<file path="src/rtl/usb_xact_engine.sv">
// Host-side USB transaction engine: runs IN/OUT token-data-handshake sequences with
// per-endpoint DATA0/DATA1 toggles, bounded retries and a response timeout.
module usb_xact_engine #(
  parameter int DATA_BYTES     = 8,
  parameter int MAX_TRIES      = 8,
  parameter int TIMEOUT_CYCLES = 255,
  parameter int NUM_EP         = 4
) (
  input  logic                    clk,
  input  logic                    rst_b,
  input  logic                    start,
  input  logic                    is_in,
  input  logic [6:0]              addr,
  input  logic [3:0]              endp,
  input  logic [8*DATA_BYTES-1:0] wdata,
  input  logic                    toggle_clr,
  output logic                    busy,
  output logic                    done,
  output logic [1:0]              status,
  output logic [8*DATA_BYTES-1:0] rdata,
  output logic                    rdata_valid,
  output logic                    enc_valid,
  input  logic                    enc_ready,
  output logic [7:0]              enc_pid,
  output logic [6:0]              enc_addr,
  output logic [3:0]              enc_endp,
  output logic [8*DATA_BYTES-1:0] enc_data,
  input  logic                    dec_valid,
  input  logic [7:0]              dec_pid,
  input  logic [8*DATA_BYTES-1:0] dec_data,
  input  logic                    dec_corrupt,
  output logic                    re
);

  localparam int DW = 8 * DATA_BYTES;
  localparam int TW = $clog2(TIMEOUT_CYCLES);
  localparam int RW = $clog2(MAX_TRIES + 1);

  localparam logic [7:0] PID_OUT   = 8'hE1;
  localparam logic [7:0] PID_IN    = 8'h69;
  localparam logic [7:0] PID_DATA0 = 8'hC3;
  localparam logic [7:0] PID_DATA1 = 8'h4B;
  localparam logic [7:0] PID_ACK   = 8'hD2;
  localparam logic [7:0] PID_NAK   = 8'h5A;
  localparam logic [7:0] PID_STALL = 8'h1E;

  // State code is {busy, enc_valid, re, index}, so those three outputs are plain
  // state-register bits and need no separate registers to stay in step.
  typedef enum logic [4:0] {
    IDLE      = 5'b000_00,
    TOKEN     = 5'b110_00,
    DATA_OUT  = 5'b110_01,
    SEND_ACK  = 5'b110_10,
    WAIT_HS   = 5'b101_00,
    WAIT_DATA = 5'b101_01,
    DONE      = 5'b100_00
  } state_t;

  typedef enum logic [1:0] {
    ST_OK        = 2'd0,
    ST_NAK_LIMIT = 2'd1,
    ST_ERR_LIMIT = 2'd2,
    ST_STALL     = 2'd3
  } status_t;

  typedef enum logic [2:0] {
    EV_NONE,
    EV_ACK,
    EV_STALL,
    EV_NAK,
    EV_ERR,
    EV_DATA,
    EV_DUP
  } event_t;

  state_t          state;
  status_t         status_q;
  event_t          evt;
  logic            in_q;
  logic [6:0]      addr_q;
  logic [3:0]      endp_q;
  logic [DW-1:0]   wdata_q;
  logic [NUM_EP-1:0] toggle;
  logic [NUM_EP-1:0] ep_mask;
  logic            cur_tog;
  logic [TW-1:0]   tcnt;
  logic [RW-1:0]   tries;

  assign busy      = state[4];
  assign enc_valid = state[3];
  assign re        = state[2];
  assign status    = status_q;
  assign enc_addr  = addr_q;
  assign enc_endp  = endp_q;
  assign enc_data  = wdata_q;

  // Out-of-range endpoints select no mask bit: their toggle reads 0 and never flips.
  always_comb begin
    ep_mask = '0;
    for (int i = 0; i < NUM_EP; i++) begin
      ep_mask[i] = (endp_q == 4'(i));
    end
    cur_tog = |(toggle & ep_mask);
  end

  // Classify the decoder activity of the current wait cycle; dec_valid beats timeout.
  always_comb begin
    evt = EV_NONE;
    if (dec_valid) begin
      if (dec_corrupt)
        evt = EV_ERR;
      else if (dec_pid == PID_STALL)
        evt = EV_STALL;
      else if (dec_pid == PID_NAK)
        evt = EV_NAK;
      else if (state == WAIT_HS && dec_pid == PID_ACK)
        evt = EV_ACK;
      else if (state == WAIT_DATA && (dec_pid == PID_DATA0 || dec_pid == PID_DATA1))
        evt = ((dec_pid == PID_DATA1) == cur_tog) ? EV_DATA : EV_DUP;
      else
        evt = EV_ERR;
    end else if (tcnt == TW'(TIMEOUT_CYCLES - 1)) begin
      evt = EV_ERR;
    end
  end

  always_ff @(posedge clk or negedge rst_b) begin
    if (!rst_b) begin
      state       <= IDLE;
      status_q    <= ST_OK;
      done        <= 1'b0;
      rdata       <= '0;
      rdata_valid <= 1'b0;
      enc_pid     <= '0;
      in_q        <= 1'b0;
      addr_q      <= '0;
      endp_q      <= '0;
      wdata_q     <= '0;
      toggle      <= '0;
      tcnt        <= '0;
      tries       <= '0;
    end else begin
      done        <= 1'b0;
      rdata_valid <= 1'b0;

      case (state)
        IDLE: begin
          if (start) begin
            in_q    <= is_in;
            addr_q  <= addr;
            endp_q  <= endp;
            wdata_q <= wdata;
            tries   <= RW'(1);
            enc_pid <= is_in ? PID_IN : PID_OUT;
            state   <= TOKEN;
          end
        end

        TOKEN: begin
          if (enc_ready) begin
            if (in_q) begin
              tcnt  <= '0;
              state <= WAIT_DATA;
            end else begin
              enc_pid <= cur_tog ? PID_DATA1 : PID_DATA0;
              state   <= DATA_OUT;
            end
          end
        end

        DATA_OUT: begin
          if (enc_ready) begin
            tcnt  <= '0;
            state <= WAIT_HS;
          end
        end

        WAIT_HS, WAIT_DATA: begin
          tcnt <= tcnt + 1'b1;
          case (evt)
            EV_ACK: begin
              toggle   <= toggle ^ ep_mask;
              status_q <= ST_OK;
              done     <= 1'b1;
              state    <= DONE;
            end
            EV_STALL: begin
              status_q <= ST_STALL;
              done     <= 1'b1;
              state    <= DONE;
            end
            EV_DATA: begin
              rdata       <= dec_data;
              rdata_valid <= 1'b1;
              toggle      <= toggle ^ ep_mask;
              enc_pid     <= PID_ACK;
              state       <= SEND_ACK;
            end
            EV_DUP: begin
              enc_pid <= PID_ACK;
              state   <= SEND_ACK;
            end
            EV_NAK, EV_ERR: begin
              if (tries < RW'(MAX_TRIES)) begin
                tries   <= tries + 1'b1;
                enc_pid <= in_q ? PID_IN : PID_OUT;
                state   <= TOKEN;
              end else begin
                status_q <= (evt == EV_NAK) ? ST_NAK_LIMIT : ST_ERR_LIMIT;
                done     <= 1'b1;
                state    <= DONE;
              end
            end
            default: ;
          endcase
        end

        SEND_ACK: begin
          if (enc_ready) begin
            status_q <= ST_OK;
            done     <= 1'b1;
            state    <= DONE;
          end
        end

        DONE:    state <= IDLE;
        default: state <= IDLE;
      endcase

      // NOTE: the last non-blocking write to a register in a block wins, so this
      // clear overrides any toggle flip scheduled above in the same cycle.
      if (toggle_clr) toggle <= '0;
    end
  end

endmodule

</file>
<file path="config.mk">
export PLATFORM = ihp-sg13g2
export DESIGN_NAME = usb_xact_engine
export DESIGN_NICKNAME = d
export VERILOG_FILES = /design/src/rtl/usb_xact_engine.sv
export SDC_FILE = /design/constraint.sdc
export NUM_CORES = 1
export LEC_CHECK = 0
export BUFFER_PORTS_ARGS = -buffer_cell sg13g2_buf_2
export CAP_MARGIN = 40
export CORE_ASPECT_RATIO = 1.2
export CORE_MARGIN = 20
export CORE_UTILIZATION = 45
export CTS_BUF_LIST = sg13g2_buf_4 sg13g2_buf_8
export CTS_CLUSTER_DIAMETER = 40
export DETAILED_ROUTE_END_ITERATION = 6
export GPL_TIMING_DRIVEN = 0
export PLACE_DENSITY_LB_ADDON = 0.08
export SLEW_MARGIN = 20
export SYNTH_ARGS = -nofsm -noshare
export SYNTH_HDL_FRONTEND = slang
export SYNTH_SLANG_ARGS = --single-unit
export TNS_END_PERCENT = 50
</file>
<file path="constraint.sdc">
create_clock -name clk -period 2.2 [get_ports clk]
set_input_delay 0.44 -clock clk [delete_from_list [all_inputs] [get_ports clk]]
set_output_delay 0.44 -clock clk [all_outputs]
set_load 0.005 [all_outputs]
</file>
# After elaboration in Yosys (flattened, before gate mapping)
# Cells that the tools add are included.
classes:
  n_addsub: 2
  multipliers: 0
  n_div: 0
  n_eq_ne: 34
  n_shift: 0
  bitwise_logic: 2
  n_reduce_logical: 25
  n_mux: 47
  order_cmp: 1
op_table:
  columns: ["op", "count"]
  rows:
  - ["8-bit 2-to-1 mux", 10]
  - ["8-bit one-hot mux with 3 select lines", 2]
  - ["4-bit 2-to-1 mux", 8]
  - ["5-bit equality test (second input constant)", 5]
  - ["5-bit one-hot mux with 5 select lines", 1]
  - ["8-bit equality test (second input constant)", 3]
  - ["5-bit 2-to-1 mux", 4]
  - ["3-bit 2-to-1 mux", 6]
  - ["8-bit by 7-bit equality test with 1-bit output (second input constant)", 2]
  - ["2-bit != test (second input constant)", 8]
  - ["8-bit one-hot mux with 2 select lines", 1]
  - ["5-bit one-hot mux with 3 select lines", 1]
  - ["4-bit AND reduction", 3]
  - ["2-bit 2-to-1 mux", 5]
  - ["2-bit OR reduction", 5]
  - ["3-bit equality test (second input constant)", 3]
  - ["3-bit != test (second input constant)", 3]
  - ["8-bit by 1-bit adder with 8-bit output (second input constant)", 1]
  - ["4-bit by 2-bit equality test with 1-bit output (second input constant)", 2]
  - ["8-bit by 5-bit equality test with 1-bit output (second input constant)", 1]
  - ["4-bit != test (second input constant)", 2]
  - ["4-bit one-hot mux with 2 select lines", 1]
  - ["2-bit nonzero test", 4]
  - ["3-bit by 2-bit equality test with 1-bit output (second input constant)", 2]
  - ["20 further kinds", 28]
totals:
  memories: 0
  ff_bits: 173
  elab_cells: 124
  in_bits: 155
  output_inout_bits: 154
  mem_bits_ro: 0
  latch_bits: 0
  mem_bits_rw: 0

# Depth between registers and ports, before layout
# Gate-level depths: netlist of the first run.
depth:
  ltp_word: 16
  ltp_mapped: 11
  ltp_nobuf: 7

# Least setup slack after synthesis of the first run
# Ideal clock, no wire load.
synth_path:
  kind: "input to register"
  startpoint: "input port dec_pid[5]"
  endpoint: "register rdata[0]"
  setup_time_ns: 0.122
  path_slack_ns: 0.567
  arrival_time_ns: 1.511
  n_path_buf: 3
  required_time_ns: 2.078
  stages: 10
  cell_sequence: "nand2b_1 > nor4_2 > a21oi_2 > o21ai_1 > inv_2 > nand3_1 > buf_4 > buf_16 > buf_16 > mux2_1"
synth_via:
  elab_chain_cells: 11
  elab_cells_between_ends: 18
  cone_classes: "eq/ne: 7; mux: 7; reduce/logical: 4"
synth_rtl:
  columns: ["element", "line_no", "text"]
  rows:
  - ["start: declaration", "29", "input logic [7:0] dec_pid,"]
  - ["8-bit by 7-bit equality test with 1-bit output / 8-bit equality test (equally long branches)", "118, 119", null]
  - ["1-bit equality test / 1-bit logical OR (equally long branches)", "119, 118", null]
  - ["2-bit 2-to-1 mux / 1-bit logical AND (equally long branches)", "119, 118", null]
  - ["2-bit 2-to-1 mux", "118", "else if (state == WAIT_DATA && (dec_pid == PID_DATA0 || dec_pid == PID_DATA1))"]
  - ["3-bit 2-to-1 mux", "116", "else if (state == WAIT_HS && dec_pid == PID_ACK)"]
  - ["3-bit 2-to-1 mux", "114", "else if (dec_pid == PID_NAK)"]
  - ["3-bit 2-to-1 mux (*)", "112", "else if (dec_pid == PID_STALL)"]
  - ["3-bit 2-to-1 mux (*)", "110", "if (dec_corrupt)"]
  - ["3-bit 2-to-1 mux (*)", "109", "if (dec_valid) begin"]
  - ["3-bit equality test (*)", "180", "case (evt)"]
  - ["2-bit AND reduction (no line) (*)", null, null]
  - ["end signal: assignment", "193", "rdata <= dec_data;"]
  - ["end: declaration", "20", "output logic [8*DATA_BYTES-1:0] rdata,"]
# Every way passes the cells marked *; elsewhere a longest branch is shown, timed or not.
# A chain may end at the register's enable or synchronous reset.

# Final worst setup path of the first run
layout_path:
  startpoint: "register state[3]"
  endpoint: "register rdata[9]"
layout_via:
  elab_chain_cells: 10
  elab_cells_between_ends: 13
  cone_classes: "eq/ne: 3; mux: 6; reduce/logical: 4"
layout_rtl:
  columns: ["element", "line_no", "text"]
  rows:
  - ["start: declaration", "76", "state_t state;"]
  - ["start signal: assignment", "129", "state <= IDLE;"]
  - ["start signal: assignment", "155", "state <= TOKEN;"]
  - ["start signal: assignment", "163", "state <= WAIT_DATA;"]
  - ["5-bit equality test", "118, 146", null]
  - ["1-bit logical AND", "118", null]
  - ["2-bit 2-to-1 mux", "118", null]
  - ["3-bit 2-to-1 mux", "116", null]
  - ["3-bit 2-to-1 mux", "114", null]
  - ["3-bit 2-to-1 mux", "112", null]
  - ["3-bit 2-to-1 mux", "110", null]
  - ["3-bit 2-to-1 mux", "109", null]
  - ["3-bit equality test", "180", null]
  - ["2-bit AND reduction (no line) (*)", null, null]
# Marked as above.

==> results.rst, run 1 <==
.. list-table::
   :header-rows: 1

   * - Metric
     - Value
   * - Result of the run
     - finished with violations
   * - Violations in the final reports
     - fanout limit
   * - Worst slew slack as a fraction of its limit
     - 84.15%
   * - Final layout net count
     - 1107
   * - Final setup violation count
     - 0
   * - Vert. Die Dim
     - 229.6 um
   * - Most common library cells after synthesis
     - sg13g2_dfrbpq_1, sg13g2_mux2_1, sg13g2_o21ai_1, sg13g2_nand2_1, sg13g2_nor2_1
   * - Later-pin clock latency in the skew report
     - 0.30 ns
   * - Placement Rows
     - 49
   * - GRT Metal2 Usage
     - 21.80%
   * - Number of diodes
     - 0
   * - Via count of the first global-routing pass
     - 6044
   * - IR drop worst, VDD
     - 6004 uV
   * - Cell area power density
     - 570.7 nW/um^2
   * - Total Die Area
     - 45460 sq um
   * - Top-count cell post-synth
     - sg13g2_dfrbpq_1
   * - Total clock buffers created by CTS
     - 49
   * - Synth Instances
     - 544
   * - Core region area
     - 29160 sq um
   * - Number of remaining DRC errors
     - 0
   * - Ratio of final minimum period to clock period
     - 93.93%
   * - Post-Layout Inst Area
     - 17860 sq um
   * - Post-synthesis register bit count
     - 172
   * - Setup slack after placement
     - -0.4540 ns
   * - Crit start category
     - flip-flop
   * - Peak-usage layer in the global routing report
     - Metal2
   * - Multi-input combinational cell area
     - 4429 sq um
   * - Post-detailed-placement cell area
     - 16630 sq um
   * - Max-fanout violation count
     - 1
   * - Maximum achievable frequency
     - 0.4839 GHz
   * - Number of iterations in the first detailed-routing pass
     - 5
   * - Setup clock skew after layout
     - 0.005312 ns
   * - Detailed Route WL
     - 31130 um
   * - Average routed wire per standard cell
     - 32.36 um
   * - Antenna violations before repair
     - 0
   * - Required time worst endpoint
     - 2.39 ns
   * - Post-detailed-route count of antenna-violating nets
     - 0
   * - Final number of max-transition violations
     - 0
   * - Post-Synthesis Cell Area
     - 13480 sq um
   * - Transition time at the pin with the least slew margin
     - 0.3973 ns
   * - Library cell occupying the most area in the post-synthesis netlist
     - sg13g2_dfrbpq_1
   * - Total number of vias
     - 5521
   * - Kind of end point of the critical path
     - flip-flop
   * - Clock tree from TritonCTS
     - done
   * - Reg clk slew, reported paths
     - 0.03 ns
   * - Count of placed standard cells in the final layout, fillers left out
     - 962
   * - Floorplan die width
     - 198 um
   * - Fin worst setup slack
     - 0.1335 ns
   * - Worst hold path class
     - flip-flop to flip-flop
   * - Number of buffers between clock root and the deepest sink
     - 3
   * - Distinct cell type count of the synthesized netlist
     - 38
   * - Fill cell total of the finished layout
     - 1419
   * - Via-to-Cell Ratio
     - 5.739
   * - Most used flip-flop cell after synthesis
     - sg13g2_dfrbpq_1
   * - Post-Route Hold Slack
     - 0.2827 ns
   * - Detailed Place HPWL
     - 25320 um
   * - Number of DRC violations after detailed-routing iteration 0
     - 190
   * - Type of the setup path with the least slack
     - flip-flop to flip-flop
   * - Metal3 track utilization from global routing
     - 14.98%
   * - Slowest-stage cell, CP
     - sg13g2_dfrbpq_1
   * - Yosys warning count
     - 1
   * - Area growth from synthesis to layout
     - 32.46%
   * - Clock tree root buffer cell
     - sg13g2_buf_8
   * - Setup repair after global routing missed its margin
     - no
   * - Minimum period implied by the final worst setup slack
     - 2.067 ns
   * - Number of hold-repair buffers added at the cts stage
     - 0
   * - Reg area
     - 8426 sq um
   * - Setup bufs post-CTS
     - 0
   * - Starting utilization of the core area
     - 46.23%
   * - Worst Path Buf+Inv
     - 7
   * - H-tree depth
     - 5
   * - Clock sinks
     - 172
   * - Number of well taps
     - 0
   * - Pin count of the biggest net entering global routing
     - 17
   * - GR Metal4 Demand/Resource
     - 0.01981%
   * - Leakage dissipation
     - 855.7 nW
   * - Area share of the largest cell type after synthesis
     - 62.50%
   * - Syn Area/Cell
     - 24.78 sq um
   * - Critical path arrival
     - 2.25 ns
   * - Proportion of synthesized chip area in sequential cells
     - 62.50%
   * - I/O pin total
     - 309
   * - Total chip power
     - 10.19 mW
   * - Largest stage delay on the critical path
     - 0.23 ns
   * - Fraction of layout instances using a drive strength above 1
     - 40.64%
   * - Inst Count DP
     - 901
   * - Number of maximum-capacitance constraint violations
     - 0
   * - Final standard cell utilization of the core
     - 61.24%
   * - Number of nets in the synthesized netlist
     - 699
   * - Total negative setup slack
     - 0 ns
   * - Global-route wire length before repair
     - 45450 um
   * - Last weighted congestion value of the routability-driven placer
     - 0.6369
   * - Hold Fails Final Rpt
     - 0
   * - Count of port buffers added during placement
     - 306
   * - Dominant cells by area after synthesis
     - sg13g2_dfrbpq_1, sg13g2_mux2_1, sg13g2_buf_16
   * - Max FO, Critical Path
     - 8
   * - Top cell family by delay on the critical path
     - buffers and inverters
   * - Ordered cell list for the critical path
     - nand2b_2 > or2_1 > buf_8 > buf_1 > nor3_2 > o21ai_1 > nand2_2 > nand3_1 > buf_4 > buf_16 > buf_4 > buf_16 > buf_1 > mux2_1
   * - Overall global routing resource usage
     - 9.007%
   * - Total gr overflow
     - 0
registers in the layout (all words and copies together), names as in the netlist:
name	cells
tcnt	8
in_q	1
toggle	4
enc_data	64
state	5
enc_pid	7
rdata	64
enc_addr	7
status	2
rdata_valid	1
tries	4
enc_endp	4
done	1
cell usage in the layout (no fill, tap or decap):
master           count
sg13g2_buf_2       309
sg13g2_dfrbpq_1    172
sg13g2_mux2_1      144
sg13g2_buf_1        66
sg13g2_buf_8        51
sg13g2_inv_1        26
sg13g2_o21ai_1      25
sg13g2_nand2_1      23
sg13g2_nor2_1       19
sg13g2_nand3_1      16
sg13g2_a21oi_1      13
sg13g2_and2_1       11
sg13g2_nand2b_1     10
sg13g2_nor2b_1       9
sg13g2_buf_16        7
sg13g2_nand4_1       6
sg13g2_mux2_2        6
sg13g2_nor4_1        5
sg13g2_a21o_1        5
sg13g2_or2_1         4
sg13g2_and3_1        4
sg13g2_nand2b_2      3
sg13g2_nor4_2        3
sg13g2_buf_4         3
sg13g2_nor3_1        3
sg13g2_nor3_2        2
sg13g2_nor2_2        2
sg13g2_nand3b_1      2
sg13g2_nand2_2       2
sg13g2_a221oi_1      2
sg13g2_a22oi_1       2
sg13g2_xnor2_1       1
sg13g2_a21oi_2       1
sg13g2_inv_2         1
sg13g2_nor2b_2       1
sg13g2_xor2_1        1
sg13g2_or4_1         1
sg13g2_tielo         1
cell type report:
cell class                      instances  share of cell area (%)
Sequential cell                       172                   47.19
Clock buffer                           49                   6.472
Clock inverter                         12                  0.3658
Buffer                                 30                   2.997
Timing Repair Buffer                  357                   17.67
Inverter                               15                  0.4674
Tie cell                                1                 0.04064
Multi-Input combinational cell        326                   24.80
worst paths after layout:
path / start / to / slack [ns] / depth (start not counted)
min in group asynchronous: rst_b / enc_endp[0] / 0.64 / 3
min: enc_pid[6] / enc_pid[6] / 0.28 / 1
min reg2reg: enc_pid[6] / enc_pid[6] / 0.28 / 1
max in group asynchronous: rst_b / rdata[43] / 0.84 / 6
max: state[3] / rdata[9] / 0.13 / 14
max reg2reg: state[3] / rdata[9] / 0.13 / 14
logic make-up (layout without fill, tap and decap cells):
| group | Yosys count | in the layout | share of synthesized area, % |
|---|---|---|---|
| flip-flops | 172 | 172 | 62.50 |
| multiplexers | 150 | 150 | 20.27 |
| AND/OR/NAND/NOR | 126 | 126 | 8.856 |
| AO/OA/AOI/OAI | 48 | 48 | 3.512 |
| buffers and inverters | 45 | 463 | 4.590 |
| XOR/XNOR | 2 | 2 | 0.2153 |
| other | 1 | 1 | 0.05384 |
repair_timing:
item / 4_1_cts / 5_1_grt
gates resized for setup: 1 / 2
setup endpoints to repair: 40 / 39
hold endpoints to repair: 0 / 0
worst register-to-register path, delay by kind of cell, from the launching register on:
kind | cells | stage delay, ns
AND/OR/NAND/NOR | 5 | 0.48
AO/OA/AOI/OAI | 1 | 0.09
buffers and inverters | 7 | 0.94
flip-flops | 1 | 0.23
multiplexers | 1 | 0.21
power by group:
part	total, mW	internal, mW	switching, mW
registers	5.71	5.39	0.312
clock network	2.57	1.65	0.922
logic	1.92	1.13	0.785
metal layers:
layer,vias up,wire [um]
Metal2,2571,16020
Metal4,0,462
Metal3,76,14650
Metal5,-,0
Metal1,2874,-
Note: power is estimated with default switching activity, not from simulation.
==> run 2: changes to the inputs <==
--- a/config.mk
+++ b/config.mk
@@ -9,7 +9,7 @@
 export CAP_MARGIN = 40
 export CORE_ASPECT_RATIO = 1.2
 export CORE_MARGIN = 20
-export CORE_UTILIZATION = 45
+export CORE_UTILIZATION = 30
 export CTS_BUF_LIST = sg13g2_buf_4 sg13g2_buf_8
 export CTS_CLUSTER_DIAMETER = 40
 export DETAILED_ROUTE_END_ITERATION = 6
==> run 2 against run 1 <==
The run still ends with fanout limit unresolved. Die area is 40% higher. Clock power is essentially flat. Cell count unchanged. Sequential cell count unchanged. Critical endpoint is now rdata[13]. Largest cell class unchanged.
==> results.rst, run 2 (synthesized netlist as in run 1, its figures left out) <==
.. list-table::
   :header-rows: 1

   * - Metric
     - Value
   * - Result of the run
     - finished with violations (unchanged)
   * - Violations in the final reports
     - fanout limit (unchanged)
   * - Fraction of layout instances using a drive strength above 1
     - 40.85% (was 40.64%)
   * - Number of maximum-capacitance constraint violations
     - 0 (unchanged)
   * - Inst Count DP
     - 901 (unchanged)
   * - Number of hold-repair buffers added at the cts stage
     - 0 (unchanged)
   * - Most frequent cells in the layout
     - sg13g2_buf_2, sg13g2_dfrbpq_1, sg13g2_mux2_1 (unchanged)
   * - Max-fanout violation count
     - 1 (unchanged)
   * - Detailed Place HPWL
     - 27510 um (was 25320 um)
   * - Ratio of final minimum period to clock period
     - 91.19% (was 93.93%)
   * - Final setup violation count
     - 0 (unchanged)
   * - Vert. Die Dim
     - 272.2 um (was 229.6 um)
   * - Clock tree from TritonCTS
     - done (unchanged)
   * - Critical path arrival
     - 2.19 ns (was 2.25 ns)
   * - Total number of vias
     - 5418 (was 5521)
   * - Starting utilization of the core area
     - 30.80% (was 46.23%)
   * - Total clock buffers created by CTS
     - 49 (unchanged)
   * - Clock sinks
     - 172 (unchanged)
   * - Post-detailed-route count of antenna-violating nets
     - 0 (unchanged)
   * - Last weighted congestion value of the routability-driven placer
     - 0.6047 (was 0.6369)
   * - Cell area power density
     - 571.4 nW/um^2 (was 570.7 nW/um^2)
   * - Area growth from synthesis to layout
     - 32.49% (was 32.46%)
   * - Setup clock skew after layout
     - 0.01468 ns (was 0.005312 ns)
   * - Fin worst setup slack
     - 0.1939 ns (was 0.1335 ns)
   * - Floorplan die width
     - 233.5 um (was 198 um)
   * - Type of the setup path with the least slack
     - flip-flop to flip-flop (unchanged)
   * - Total gr overflow
     - 0 (unchanged)
   * - Kind of end point of the critical path
     - flip-flop (unchanged)
   * - Detailed Route WL
     - 33870 um (was 31130 um)
   * - Overall global routing resource usage
     - 6.972% (was 9.007%)
   * - Worst hold path class
     - flip-flop to flip-flop (unchanged)
   * - Final number of max-transition violations
     - 0 (unchanged)
   * - Via count of the first global-routing pass
     - 6243 (was 6044)
   * - Number of well taps
     - 0 (unchanged)
   * - Count of port buffers added during placement
     - 306 (unchanged)
   * - Post-Route Hold Slack
     - 0.2808 ns (was 0.2827 ns)
   * - Global-route wire length before repair
     - 48880 um (was 45450 um)
   * - Hold Fails Final Rpt
     - 0 (unchanged)
   * - Leakage dissipation
     - 1750 nW (was 855.7 nW)
   * - Reg clk slew, reported paths
     - 0.03 ns (about the same)
   * - I/O pin total
     - 309 (unchanged)
   * - Later-pin clock latency in the skew report
     - 0.31 ns (was 0.30 ns)
   * - Setup slack after placement
     - -0.4042 ns (was -0.4540 ns)
   * - Number of iterations in the first detailed-routing pass
     - 4 (was 5)
   * - Via-to-Cell Ratio
     - 5.632 (was 5.739)
   * - Final layout net count
     - 1107 (unchanged)
   * - Count of placed standard cells in the final layout, fillers left out
     - 962 (unchanged)
   * - Total negative setup slack
     - 0 ns (unchanged)
   * - Placement Rows
     - 60 (was 49)
   * - IR drop worst, VDD
     - 6191 uV (was 6004 uV)
   * - Number of remaining DRC errors
     - 0 (unchanged)
   * - Crit start category
     - flip-flop (unchanged)
   * - H-tree depth
     - 5 (unchanged)
   * - Max FO, Critical Path
     - 8 (unchanged)
   * - Number of diodes
     - 0 (unchanged)
   * - Total Die Area
     - 63560 sq um (was 45460 sq um)
   * - Worst slew slack as a fraction of its limit
     - 82.84% (was 84.15%)
   * - Number of DRC violations after detailed-routing iteration 0
     - 194 (was 190)
   * - Core region area
     - 43760 sq um (was 29160 sq um)
   * - Number of buffers between clock root and the deepest sink
     - 3 (unchanged)
   * - Antenna violations before repair
     - 0 (unchanged)
   * - Most common cell after layout, fill and taps aside
     - sg13g2_buf_2 (unchanged)
   * - Required time worst endpoint
     - 2.38 ns (was 2.39 ns)
   * - Clock tree root buffer cell
     - sg13g2_buf_8 (unchanged)
   * - Minimum period implied by the final worst setup slack
     - 2.006 ns (was 2.067 ns)
   * - Average routed wire per standard cell
     - 35.21 um (was 32.36 um)
   * - Transition time at the pin with the least slew margin
     - 0.4301 ns (was 0.3973 ns)
   * - Maximum achievable frequency
     - 0.4985 GHz (was 0.4839 GHz)
   * - Setup repair after global routing missed its margin
     - no (unchanged)
   * - Pin count of the biggest net entering global routing
     - 17 (unchanged)
## run 2: changes by cell type in the layout (fill, tap and decap cells not counted)
cell	before	now
sg13g2_buf_1	66	64
sg13g2_buf_2	309	311
## run 2: critical path, stage by stage, from the launching register on
cell             delay (ns)
sg13g2_dfrbpq_1        0.22
sg13g2_buf_16          0.10
sg13g2_mux2_1          0.13
sg13g2_nand3b_1        0.16
sg13g2_and3_1          0.14
sg13g2_o21ai_1         0.19
sg13g2_nand2_2         0.10
sg13g2_nand3_1         0.07
sg13g2_buf_4           0.12
sg13g2_buf_16          0.08
sg13g2_buf_4           0.15
sg13g2_buf_16          0.10
sg13g2_buf_2           0.14
sg13g2_mux2_1          0.18
## run 2: power breakdown
part           internal, mW  switching, mW
Sequential             5.39          0.317
Combinational          1.13          0.763
Clock                  1.65          0.953
Total                  8.17           2.03
## run 2: area by class of cell
type                            instances  area (sq um)
Clock buffer                           49          1156
Clock inverter                         12         65.32
Inverter                               15         83.46
Fill cell                            2641         25900
Tie cell                                1         7.258
Sequential cell                       172          8426
Buffer                                 30         535.2
Timing Repair Buffer                  357          3159
Multi-Input combinational cell        326          4429
## run 2: per-layer routing
metal | vias to the layer above | global-route usage (%) | routed length [um]
Metal1 | 2868 | - | -
Metal5 | - | 0 | 0
Metal4 | 0 | 0.02769 | 312
Metal2 | 2507 | 15.75 | 16560
Metal3 | 43 | 12.43 | 16990
## run 2: metrics by stage
step / power, mW / util (%) / area [sq um]
3_5_place_dp: 7.677 / 37.99 / 16630
3_3_place_gp: 7.625 / 37.15 / 16260
2_1_floorplan: 6.615 / - / 13480
6_report: 10.21 / 40.81 / 17860
5_1_grt: 10.64 / 40.81 / 17860
4_1_cts: 10.31 / 40.80 / 17850
## run 2: final timing paths
| kind | slack, ns | from | depth (start not counted) | endpoint |
|---|---|---|---|---|
| setup reg to reg | 0.19 | enc_endp[1] | 13 | rdata[13] |
| min in group asynchronous | 0.70 | rst_b | 3 | enc_data[41] |
| hold / removal | 0.28 | enc_pid[6] | 1 | enc_pid[6] |
| setup / recovery | 0.19 | enc_endp[1] | 13 | rdata[13] |
| hold reg to reg | 0.28 | enc_pid[6] | 1 | enc_pid[6] |
| max in group asynchronous | 0.78 | rst_b | 6 | rdata[62] |
## run 2: what timing repair did
item                       in CTS  in global routing
setup endpoints to repair      24                 23
setup buffers                   0                  0
resized for setup               3                  2
==> run 3: changes to the inputs <==
--- a/config.mk
+++ b/config.mk
@@ -10,7 +10,6 @@
 export CORE_ASPECT_RATIO = 1.2
 export CORE_MARGIN = 20
 export CORE_UTILIZATION = 30
-export CTS_BUF_LIST = sg13g2_buf_4 sg13g2_buf_8
 export CTS_CLUSTER_DIAMETER = 40
 export DETAILED_ROUTE_END_ITERATION = 6
 export GPL_TIMING_DRIVEN = 0
==> run 3 against run 2 <==
Sequential share of layout area down 0.90 points. Utilization is 0.80 points higher. The flow still finishes with violations (fanout limit). Power grew 6.0%. Critical path type unchanged. Clock skew fell by 0.0091 ns. Clock-buffer cell count unchanged. Combinational power about the same. Highest routed layer unchanged.
==> results.rst, run 3 (synthesized netlist as in run 1, its figures left out) <==
.. list-table::
   :header-rows: 1

   * - Metric
     - Value
   * - Most common cell after layout, fill and taps aside
     - sg13g2_buf_2 (unchanged)
   * - Comb power frac
     - 17.5% (was 18.6%)
   * - Post-detailed-placement cell area
     - 16630 sq um (unchanged)
   * - Via count of the first global-routing pass
     - 6235 (was 6243)
   * - Crit start category
     - flip-flop (unchanged)
   * - Internal power contribution
     - 8.697 mW (was 8.172 mW)
   * - Final layout net count
     - 1107 (unchanged)
   * - Type of the setup path with the least slack
     - flip-flop to flip-flop (unchanged)
   * - Count of placed standard cells in the final layout, fillers left out
     - 962 (unchanged)
   * - Part of the total power dissipated in the clock network
     - 29.7% (was 25.5%)
   * - Worst hold path class
     - input port to flip-flop (was flip-flop to flip-flop)
   * - Fraction of layout instances using a drive strength above 1
     - 40.85% (unchanged)
   * - Total clock buffers created by CTS
     - 49 (unchanged)
   * - Clock tree from TritonCTS
     - done (unchanged)
   * - Number of iterations in the first detailed-routing pass
     - 4 (unchanged)
   * - Vert. Die Dim
     - 272.2 um (unchanged)
   * - Sequential share of power
     - 52.8% (was 55.9%)
   * - Number of well taps
     - 0 (unchanged)
   * - Final setup violation count
     - 0 (unchanged)
   * - Count of port buffers added during placement
     - 306 (unchanged)
   * - Slowest-stage cell, CP
     - sg13g2_dfrbpq_1 (unchanged)
   * - I/O pin total
     - 309 (unchanged)
   * - Via-to-Cell Ratio
     - 5.626 (was 5.632)
   * - Total negative setup slack
     - 0 ns (unchanged)
   * - Kind of end point of the critical path
     - flip-flop (unchanged)
   * - Pin count of the biggest net entering global routing
     - 17 (unchanged)
   * - Minimum period implied by the final worst setup slack
     - 2.010 ns (was 2.006 ns)
   * - Antenna violations before repair
     - 0 (unchanged)
   * - Inst Count DP
     - 901 (unchanged)
   * - Maximum achievable frequency
     - 0.4975 GHz (was 0.4985 GHz)
   * - Ratio of final minimum period to clock period
     - 91.37% (was 91.19%)
   * - Violations in the final reports
     - fanout limit (unchanged)
   * - Cell repeated most along the worst path
     - sg13g2_buf_16 (unchanged)
   * - Hold Fails Final Rpt
     - 0 (unchanged)
   * - Sw Share
     - 19.60% (was 19.92%)
   * - Transition time at the pin with the least slew margin
     - 0.4298 ns (was 0.4301 ns)
   * - Setup repair after global routing missed its margin
     - no (unchanged)
   * - Post-Layout Inst Area
     - 18210 sq um (was 17860 sq um)
   * - Number of maximum-capacitance constraint violations
     - 0 (unchanged)
   * - Post-Route Hold Slack
     - 0.2626 ns (was 0.2808 ns)
   * - Total Die Area
     - 63560 sq um (unchanged)
   * - Clock sinks
     - 172 (unchanged)
   * - Starting utilization of the core area
     - 30.80% (unchanged)
   * - Detailed Route WL
     - 33740 um (was 33870 um)
   * - Result of the run
     - finished with violations (unchanged)
   * - H-tree depth
     - 5 (unchanged)
   * - Final number of max-transition violations
     - 0 (unchanged)
   * - Max FO, Critical Path
     - 8 (unchanged)
   * - Global-route wire length before repair
     - 48880 um (unchanged)
   * - Average routed wire per standard cell
     - 35.07 um (was 35.21 um)
   * - Required time worst endpoint
     - 2.45 ns (was 2.38 ns)
   * - Setup slack after placement
     - -0.4042 ns (unchanged)
   * - Total number of vias
     - 5412 (was 5418)
   * - Post-detailed-route count of antenna-violating nets
     - 0 (unchanged)
   * - Last weighted congestion value of the routability-driven placer
     - 0.6047 (unchanged)
   * - Clock tree root buffer cell
     - sg13g2_buf_8 (unchanged)
   * - Area growth from synthesis to layout
     - 35.07% (was 32.49%)
   * - Number of remaining DRC errors
     - 0 (unchanged)
   * - Leakage dissipation
     - 1739 nW (was 1750 nW)
   * - Worst slew slack as a fraction of its limit
     - 82.86% (was 82.84%)
   * - Floorplan die width
     - 233.5 um (unchanged)
   * - Core region area
     - 43760 sq um (unchanged)
   * - Overall global routing resource usage
     - 6.972% (unchanged)
   * - Fin worst setup slack
     - 0.1898 ns (was 0.1939 ns)
   * - Detailed Place HPWL
     - 27510 um (unchanged)
   * - Ordered cell list for the critical path
     - buf_16 > mux2_1 > nand3b_1 > and3_1 > o21ai_1 > nand2_2 > nand3_1 > buf_4 > buf_16 > buf_4 > buf_16 > buf_2 > mux2_1 (unchanged)
   * - Cell area power density
     - 594.2 nW/um^2 (was 571.4 nW/um^2)
   * - Total gr overflow
     - 0 (unchanged)
   * - Critical path arrival
     - 2.26 ns (was 2.19 ns)
   * - Most frequent cells in the layout
     - sg13g2_buf_2, sg13g2_dfrbpq_1, sg13g2_mux2_1 (unchanged)
   * - IR drop worst, VDD
     - 6191 uV (about the same)
   * - Later-pin clock latency in the skew report
     - 0.37 ns (was 0.31 ns)
   * - Max-fanout violation count
     - 1 (unchanged)
   * - Switching Power
     - 2.121 mW (was 2.033 mW)
   * - Final standard cell utilization of the core
     - 41.61% (was 40.81%)
   * - Placement Rows
     - 60 (unchanged)
   * - Reg clk slew, reported paths
     - 0.03 ns (about the same)
   * - Number of buffers between clock root and the deepest sink
     - 3 (unchanged)
   * - Number of DRC violations after detailed-routing iteration 0
     - 198 (was 194)
   * - Total chip power
     - 10.82 mW (was 10.21 mW)
   * - Setup clock skew after layout
     - 0.005600 ns (was 0.01468 ns)
   * - Largest stage delay on the critical path
     - 0.22 ns (about the same)
   * - Number of diodes
     - 0 (unchanged)
-- run 3: cell count changes in the layout (fill, tap and decap cells not counted) --
cell	previous run	this run
sg13g2_buf_16	7	23
sg13g2_buf_8	51	35
-- run 3: routing by layer --
metal   up-vias  wire length [um]  track usage (%)
Metal2     2510             16510            15.87
Metal5        -                 0                0
Metal1     2865                 -                -
Metal4        0               257                0
Metal3       37             16970            12.36
-- run 3: critical path, delay by kind of cell, from the launching register on --
| family | cells | cell delay [ns] |
|---|---|---|
| compound gates | 1 | 0.19 |
| buf+inv | 6 | 0.69 |
| flops | 1 | 0.22 |
| mux | 2 | 0.32 |
| simple gates | 4 | 0.47 |
-- run 3: cell type report --
class,count,area [sq um]
fillers,2617,25550
flip-flops and latches,172,8426
multi-input cells,326,4429
repair buffers,357,3159
clock buffers,49,1504
plain buffers,30,535.2
inverters,15,83.46
clock inverters,12,65.32
tie cells,1,7.258
-- run 3: timing repair --
item,in CTS,in global routing
resized for setup,4,1
setup endpoints to repair,24,23
endpoints found under the hold margin,0,0
hold buffers,0,0
gates cloned,0,0
setup buffers,0,0
-- run 3: worst paths after layout --
kind                        startpoint      endpoint  slack (ns)  cells past startpoint
max in group asynchronous        rst_b     rdata[58]        0.83                      6
min in group asynchronous        rst_b  enc_data[41]        0.63                      3
max reg2reg                enc_endp[1]     rdata[10]        0.19                     13
min reg2reg                 enc_pid[6]    enc_pid[6]        0.28                      1
min                          enc_ready      state[1]        0.26                      2
max                        enc_endp[1]     rdata[10]        0.19                     13
-- run 3: power by group through the flow --
stage	Combinational, mW	Sequential [mW]	Clock (mW)
4_1_cts	1.94	5.72	3.27
6_report	1.89	5.71	3.22
3_3_place_gp	1.87	5.75	0
3_5_place_dp	1.93	5.75	0
5_1_grt	2.07	5.78	3.42
2_1_floorplan	0.911	5.70	0
